`src/rtl/doodle_sprite_fetch.sv`:
```
// Per-pixel Doodle sprite fetch: box test and RAM address, 3-stage pipeline,
// frame-counted crouch timer, and colour-key transparency.
module doodle_sprite_fetch #(
    parameter int unsigned SPRITE_W      = 32,
    parameter int unsigned CROUCH_FRAMES = 8,
    parameter logic [23:0] KEY_RGB       = 24'hFFFFFF
) (
    input  logic        Clk,
    input  logic        Reset_n,
    input  logic [9:0]  DrawX,
    input  logic [9:0]  DrawY,
    input  logic        frame_start,
    input  logic [9:0]  DoodleX,
    input  logic [9:0]  DoodleY,
    input  logic        facing_right,
    input  logic        bounce,
    output logic [10:0] read_address,
    input  logic [23:0] data_nL,
    input  logic [23:0] data_nR,
    input  logic [23:0] data_cL,
    input  logic [23:0] data_cR,
    output logic [23:0] pixel_rgb,
    output logic        doodle_on
);

    localparam int unsigned CNT_W = $clog2(CROUCH_FRAMES + 1);
    localparam logic [CNT_W-1:0] CNT_INIT = CNT_W'(CROUCH_FRAMES);
    localparam logic [CNT_W-1:0] CNT_ONE  = CNT_W'(1);

    typedef enum logic {StNormal, StCrouch} crouch_state_e;

    logic [10:0]   w_dx;
    logic [10:0]   w_dy;
    logic          w_in_box;
    logic [10:0]   w_addr;

    logic [10:0]   r_read_address;
    logic          r_inb1;
    logic          r_inb2;
    logic [23:0]   r_pixel_rgb;
    logic          r_doodle_on;

    crouch_state_e r_state;
    crouch_state_e w_state_next;
    logic [CNT_W-1:0] r_cnt;
    logic [CNT_W-1:0] w_cnt_next;
    logic          r_fresh;
    logic          w_fresh_next;
    logic          r_disp_crouch;
    logic          r_disp_right;

    logic [23:0]   w_pix;
    logic          w_on_next;

    // 11-bit signed offsets so a wrapped 10-bit difference cannot alias into the box
    assign w_dx     = {1'b0, DrawX} - {1'b0, DoodleX};
    assign w_dy     = {1'b0, DrawY} - {1'b0, DoodleY};
    assign w_in_box = !w_dx[10] && (w_dx < 11'(SPRITE_W)) &&
                      !w_dy[10] && (w_dy < 11'(SPRITE_W));
    assign w_addr   = {1'b0, w_dy[4:0], w_dx[4:0]};

    always_ff @(posedge Clk or negedge Reset_n) begin
        if (!Reset_n) begin
            r_read_address <= '0;
            r_inb1         <= 1'b0;
            r_inb2         <= 1'b0;
        end else begin
            r_read_address <= w_in_box ? w_addr : 11'd0;
            r_inb1         <= w_in_box;
            r_inb2         <= r_inb1;
        end
    end

    // r_fresh marks a mid-frame bounce: the next frame_start starts the first
    // crouch frame rather than ending one, so it must not decrement.
    always_comb begin
        w_state_next = r_state;
        w_cnt_next   = r_cnt;
        w_fresh_next = r_fresh;
        if (bounce) begin
            w_state_next = StCrouch;
            w_cnt_next   = CNT_INIT;
            w_fresh_next = !frame_start;
        end else if (frame_start) begin
            w_fresh_next = 1'b0;
            if (r_state == StCrouch && !r_fresh) begin
                if (r_cnt == CNT_ONE) begin
                    w_state_next = StNormal;
                    w_cnt_next   = '0;
                end else begin
                    w_cnt_next = r_cnt - CNT_ONE;
                end
            end
        end
    end

    always_ff @(posedge Clk or negedge Reset_n) begin
        if (!Reset_n) begin
            r_state       <= StNormal;
            r_cnt         <= '0;
            r_fresh       <= 1'b0;
            r_disp_crouch <= 1'b0;
            r_disp_right  <= 1'b1;
        end else begin
            r_state <= w_state_next;
            r_cnt   <= w_cnt_next;
            r_fresh <= w_fresh_next;
            if (frame_start) begin
                r_disp_crouch <= (w_state_next == StCrouch);
                r_disp_right  <= facing_right;
            end
        end
    end

    always_comb begin
        w_pix = data_nL;
        unique case ({r_disp_crouch, r_disp_right})
            2'b00: w_pix = data_nL;
            2'b01: w_pix = data_nR;
            2'b10: w_pix = data_cL;
            2'b11: w_pix = data_cR;
            default: w_pix = data_nL;
        endcase
        w_on_next = r_inb2 && (w_pix != KEY_RGB);
    end

    always_ff @(posedge Clk or negedge Reset_n) begin
        if (!Reset_n) begin
            r_pixel_rgb <= '0;
            r_doodle_on <= 1'b0;
        end else begin
            r_pixel_rgb <= w_on_next ? w_pix : 24'h000000;
            r_doodle_on <= w_on_next;
        end
    end

    assign read_address = r_read_address;
    assign pixel_rgb    = r_pixel_rgb;
    assign doodle_on    = r_doodle_on;

endmodule

```
`config.mk`:
```
export PLATFORM = ihp-sg13g2
export DESIGN_NAME = doodle_sprite_fetch
export DESIGN_NICKNAME = d
export VERILOG_FILES = /design/src/rtl/doodle_sprite_fetch.sv
export SDC_FILE = /design/constraint.sdc
export NUM_CORES = 1
export LEC_CHECK = 0
export BUFFER_PORTS_ARGS = -buffer_cell sg13g2_buf_2
export CORE_ASPECT_RATIO = 1.5
export CORE_MARGIN = 18
export CORE_UTILIZATION = 40
export CTS_CLUSTER_SIZE = 8
export DETAILED_ROUTE_END_ITERATION = 12
export GPL_TIMING_DRIVEN = 0
export PLACE_DENSITY_LB_ADDON = 0.15
export SYNTH_ARGS = -nofsm -noshare
export SYNTH_HDL_FRONTEND = slang
export SYNTH_SLANG_ARGS = --single-unit
export TNS_END_PERCENT = 1
```
`constraint.sdc`:
```
create_clock -name Clk -period 1.9 [get_ports Clk]
set_input_delay 0.095 -clock Clk [delete_from_list [all_inputs] [get_ports Clk]]
set_output_delay 0.095 -clock Clk [all_outputs]
set_load 0.02 [all_outputs]
```
==> results.py, run 1 <==
metrics = {
    "logic_synthesis": {
        "synth_area_leaders": "dfrbpq_1 37%, mux4_1 15%, xnor2_1 4.2%",
        "yosys_warnings": 1,
        "post_synth_num_cell_types": 36,
        "yosysTopAreaCell": "dfrbpq_1",
        "synth_area_per_cell_um2": 17.19,
        "synth_top_area_share_pct": 37.17,
        "yosysSeqAreaShare_pct": 37.17,
        "syn_nets": 486,
        "synth_area_um2": 5931,
        "synth_seq_cells": 45,
        "ys_top_cells_by_count": "45 x dfrbpq_1, 27 x and2_1, 27 x nor2_1",
        "synth_ff_type": "dfrbpq_1",
        "synth_most_common_cell": "dfrbpq_1",
        "synth_cells": 345,
    },
    "global_route": {
        "grt-ovfl-total": 0,
        "antenna_found_initial": 0,
        "grt_usage_pct": 8.246,
        "grt_pass1_vias": 3182,
        "grt_first_pass_wirelength_um": 22460,
        "grt_max_degree": 9,
    },
    "die": {
        "start_util_pct": 40.69,
        "dieArea_um2": 25070,
        "rows": 39,
        "die_h_um": 185.1,
        "core_area_um2": 14580,
        "n_tap_cell": 0,
        "ios": 177,
        "die_w_um": 135.4,
    },
    "worst_setup_path": {
        "arrival_ns": 1.81,
        "crit_type": "reg -> reg",
        "crit_path_start_kind": "flip-flop",
        "critPathRequiredTime_ns": 1.96,
        "crit_fanout": 8,
        "worstSetupEndpointType": "flip-flop",
    },
    "detailed_routing": {
        "wl_per_cell_um": 28.82,
        "dr.pass1.iters": 4,
        "wl_um": 15740,
        "drc_errors": 0,
        "drtIter0Drc": 164,
        "ant_nets": 0,
        "routed_via_density": 5.766,
        "vias": 3148,
    },
    "clock_network": {
        "cts_num_sinks": 45,
        "clk_latency_ns": 0.17,
        "cts-root-buf": "buf_8",
        "cts.clk_slew.worst_paths_ns": 0.03,
        "cts_buffer_depth": 2,
        "htreeDepth": 3,
        "cts_tree": "done",
        "numCtsBuffers": 9,
    },
    "cells_and_area": {
        "utilization_pct": 54.18,
        "drive_gt1_share_pct": 39.56,
        "antenna_cells": 0,
        "nets": 686,
        "largest_reg_flops": 24,
        "synthToLayoutAreaGrowth_pct": 33.16,
    },
    "placement": {
        "place_hpwl_um": 13730,
        "port_buffers": 172,
        "gp_congestion": 0.5233,
    },
    "sta": {
        "period_minus_slack_ns": 1.748,
        "fmax_ghz": 0.5721,
        "hold_violations": 0,
        "drv_fanout": 0,
        "relSlewSlack_pct": 90.76,
        "rsz0062_at_grt": "no",
        "fin_crit_sh_pct": 92.00,
        "tightest_slew_ns": 0.2318,
        "setup_viol": 0,
        "maxSlewViolCount": 0,
        "hold_ws_ns": 0.07862,
        "skew_ns": 0.003030,
    },
    "status": {
        "status": "finished, final reports clean",
    },
    "pwr": {
        "p_leak_nw": 466.2,
        "powerDensity_nw_per_um2": 294.2,
        "worst_ir_drop_vdd_uv": 2915,
    },
    "hold_path": {
        "worstHoldPathType": "in -> reg",
    },
    "job": {
        "cap_violations": 0,
    },
}
==> area by class of cell <==
| class | count | area [um^2] |
|---|---|---|
| multi-input combinational | 265 | 3469 |
| fill | 829 | 6679 |
| clock inverter | 3 | 16.33 |
| tie | 1 | 7.258 |
| timing repair buffer | 190 | 1722 |
| clock buffer | 9 | 212.3 |
| inverter | 17 | 92.53 |
| buffer | 16 | 172.4 |
| sequential | 45 | 2206 |
==> worst paths after layout <==
check	depth (start not counted)	end	start	slack, ns
max reg2reg	10	pixel_rgb[19]	r_disp_crouch	0.15
max	10	pixel_rgb[19]	r_disp_crouch	0.15
min	2	r_fresh	frame_start	0.08
min reg2reg	0	r_inb2	r_inb1	0.19
min in group asynchronous	2	pixel_rgb[3]	Reset_n	0.29
max in group asynchronous	3	pixel_rgb[20]	Reset_n	1.26
==> placed cells by master, fill, tap and decap left out, types with 17 or more instances in the layout <==
master    count
xnor2_1      17
nand2_1      17
buf_2       183
dfrbpq_1     44
and2_1       27
inv_1        20
o21ai_1      19
nor2_1       27
mux4_1       24
nand2b_1     24
==> worst max-delay path, cell delays in order (launching register included) <==
cell      delay (ns)
dfrbpq_1        0.17
buf_4           0.14
buf_4           0.13
buf_4           0.16
mux4_1          0.20
nand4_1         0.19
nor4_2          0.18
a21oi_2         0.12
buf_2           0.12
buf_2           0.13
and2_1          0.10
==> routing by layer <==
metal / track usage [%] / wire (um) / up-vias
Metal5: 0 / 4 / -
Metal4: 0.4269 / 438 / 2
Metal1: - / - / 1703
Metal2: 23.35 / 9437 / 1382
Metal3: 10.67 / 5855 / 61
==> kinds of logic after synthesis <==
group / count (synthesis) / share of synthesized area [%]
buf+inv: 34 / 4.497
simple gates: 166 / 27.44
compound gates: 48 / 8.503
flops: 45 / 37.17
xor+xnor: 23 / 5.629
mux: 28 / 16.64
other cells: 1 / 0.1224
==> metrics by stage <==
step / power, mW / setup WS, ns / TNS, ns / cells / cell area [um^2]
global placement: 1.726 / 0.09897 / 0 / 517 / 7492
floorplan: 1.562 / 0.3946 / 0 / 345 / 5931
detailed placement: 1.742 / -0.3163 / -5.953 / 533 / 7608
CTS: 2.336 / 0.03127 / 0 / 546 / 7867
finish: 2.324 / 0.1520 / 0 / 546 / 7898
global route: 2.415 / 0.0002087 / 0 / 546 / 7898
==> repair_timing <==
action / in CTS / in global routing
resized for setup: 7 / 6
pin swaps: 1 / 2
endpoints found under the setup margin: 25 / 24
hold buffers: 0 / 0
gates cloned: 0 / 0
setup buffers: 1 / 1
==> power breakdown <==
| part | switching [mW] | internal [mW] | total [mW] |
|---|---|---|---|
| logic | 0.211 | 0.223 | 0.434 |
| clock network | 0.236 | 0.353 | 0.589 |
| registers | 0.00957 | 1.29 | 1.30 |
| total | 0.456 | 1.87 | 2.32 |
Power figures use the tool's default switching activity.
==> run 2: changes to the inputs <==
--- a/config.mk
+++ b/config.mk
@@ -8,7 +8,7 @@
 export BUFFER_PORTS_ARGS = -buffer_cell sg13g2_buf_2
 export CORE_ASPECT_RATIO = 1.5
 export CORE_MARGIN = 18
-export CORE_UTILIZATION = 40
+export CORE_UTILIZATION = 49
 export CTS_CLUSTER_SIZE = 8
 export DETAILED_ROUTE_END_ITERATION = 12
 export GPL_TIMING_DRIVEN = 0
==> run 2 against run 1 <==
  * Clock-buffer cell count unchanged
  * First-iteration DRC count grew 9.1%
  * Clock skew up 0.0027 ns
  * Power is 9.4% lower
  * Flip-flop and latch count unchanged
  * Sequential share of layout area rose by 0.24 points
==> results.py, run 2 (same netlist as run 1, synthesis figures left out) <==
metrics = {
    "cells_and_area": {
        "final_cell_mix": "182 x buf_2, 44 x dfrbpq_1, 27 x nor2_1, 27 x and2_1",
        "final_common_cell": "buf_2",
        "utilization_pct": 66.30,
        "synthToLayoutAreaGrowth_pct": 32.03,
        "final-seq-area_um2": 2206,
        "nFillCells": 624,
        "multi_input_area_um2": 3469,
        "antenna_cells": 0,
        "nets": 688,
        "drive_gt1_share_pct": 39.05,
        "largest_reg_flops": 24,
    },
    "pwr": {
        "p_leak_nw": 293.1,
        "powerDensity_nw_per_um2": 268.9,
        "worst_ir_drop_vdd_uv": 1618,
    },
    "global_route": {
        "grt_first_pass_wirelength_um": 22590,
        "grt_pass1_vias": 3192,
        "grt_usage_pct": 9.732,
        "antenna_found_initial": 0,
        "grt-ovfl-total": 0,
        "grt_max_degree": 9,
    },
    "placement": {
        "gp_congestion": 0.5523,
        "port_buffers": 172,
        "place_hpwl_um": 13340,
    },
    "sta": {
        "skew_ns": 0.005724,
        "relSlewSlack_pct": 88.27,
        "maxSlewViolCount": 0,
        "period_minus_slack_ns": 1.792,
        "hold_ws_ns": 0.02032,
        "hold_violations": 0,
        "setup_viol": 0,
        "tightest_slew_ns": 0.2940,
        "fin_crit_sh_pct": 94.29,
        "fmax_ghz": 0.5582,
        "drv_fanout": 0,
        "rsz0062_at_grt": "no",
    },
    "detailed_routing": {
        "drtIter0Drc": 179,
        "drc_errors": 0,
        "vias": 3163,
        "dr.pass1.iters": 5,
        "routed_via_density": 5.772,
        "wl_per_cell_um": 28.04,
        "ant_nets": 0,
        "wl_um": 15370,
    },
    "worst_setup_path": {
        "rr_worst_depth": 10,
        "critPathRequiredTime_ns": 2.01,
        "path_cells": "buf_4, buf_4, buf_4, mux4_1, nand4_1, nor4_2, a21oi_2, buf_2, buf_1, and2_1",
        "cp_num_buf_inv": 5,
        "cpPeakStageDelay_ns": 0.20,
        "crit_fanout": 8,
        "crit_path_top_delay_cell": "mux4_1",
        "worst-path-stages": 10,
        "arrival_ns": 1.90,
        "crit_top_cell": "buf_4",
        "crit_type": "reg -> reg",
        "worstSetupEndpointType": "flip-flop",
        "path_delay_family": "buffers and inverters",
        "crit_path_start_kind": "flip-flop",
    },
    "die": {
        "die_h_um": 170.7,
        "ios": 177,
        "n_tap_cell": 0,
        "start_util_pct": 50.22,
        "rows": 35,
        "die_w_um": 125.8,
        "core_area_um2": 11810,
        "dieArea_um2": 21480,
    },
    "clock_network": {
        "cts.clk_slew.worst_paths_ns": 0.05,
        "cts_num_sinks": 45,
        "cts_buffer_depth": 2,
        "numCtsBuffers": 9,
        "clk_latency_ns": 0.23,
        "cts-root-buf": "buf_4",
        "cts_tree": "done",
        "htreeDepth": 3,
    },
    "job": {
        "cap_violations": 0,
    },
    "status": {
        "status": "finished, final reports clean",
    },
    "hold_path": {
        "whs_path_depth": 2,
        "worstHoldPathType": "in -> reg",
    },
}
[run 2: layer usage]
| layer | global-route usage, % | vias up | wire (um) |
|---|---|---|---|
| Metal1 | - | 1705 | - |
| Metal2 | 27.84 | 1384 | 8900 |
| Metal3 | 12.56 | 74 | 5846 |
| Metal4 | 0.6971 | 0 | 619 |
| Metal5 | 0 | - | 0 |
[run 2: power breakdown]
part	switching (mW)	internal, mW	total [mW]
registers	0.00973	1.29	1.30
logic	0.212	0.224	0.436
clock network	0.195	0.179	0.374
[run 2: final cells by class]
class | instances | area share, %
Clock inverter | 3 | 0.2085
Inverter | 17 | 1.182
Multi-Input combinational cell | 265 | 44.30
Buffer | 16 | 2.201
Timing Repair Buffer | 192 | 22.17
Sequential cell | 45 | 28.17
Clock buffer | 9 | 1.668
Tie cell | 1 | 0.09268
[run 2: worst register-to-register path, stage delays in order (launching register included)]
cell,delay (ns)
dfrbpq_1,0.18
buf_4,0.14
buf_4,0.14
buf_4,0.16
mux4_1,0.20
nand4_1,0.15
nor4_2,0.18
a21oi_2,0.12
buf_2,0.12
buf_1,0.16
and2_1,0.12
[run 2: per-stage QoR]
stage          setup slack (ns)  TNS, ns  total power [mW]  cell area, um^2  cells
6_report                 0.1085        0             2.106             7831    548
5_1_grt                 0.01798        0             2.194             7831    548
4_1_cts                 0.02462        0             2.110             7809    548
3_5_place_dp            -0.3072   -5.855             1.740             7615    534
3_3_place_gp             0.1074        0             1.721             7492    517
2_1_floorplan            0.3946        0             1.562             5931    345
[run 2: timing repair]
item | 4_1_cts | 5_1_grt
gates resized for setup | 7 | 5
endpoints found under the setup margin | 22 | 23
pin swaps | 1 | 1
hold endpoints to repair | 1 | 0
hold buffers | 1 | 0
setup buffers | 2 | 0
[run 2: path summary, 6_finish.rpt]
check                         startpoint         endpoint  slack [ns]
min                          frame_start          r_fresh        0.02
max                        r_disp_crouch    pixel_rgb[22]        0.11
min reg2reg                       r_inb1           r_inb2        0.20
min in group asynchronous        Reset_n     pixel_rgb[3]        0.23
max reg2reg                r_disp_crouch    pixel_rgb[22]        0.11
max in group asynchronous        Reset_n  read_address[1]        1.35
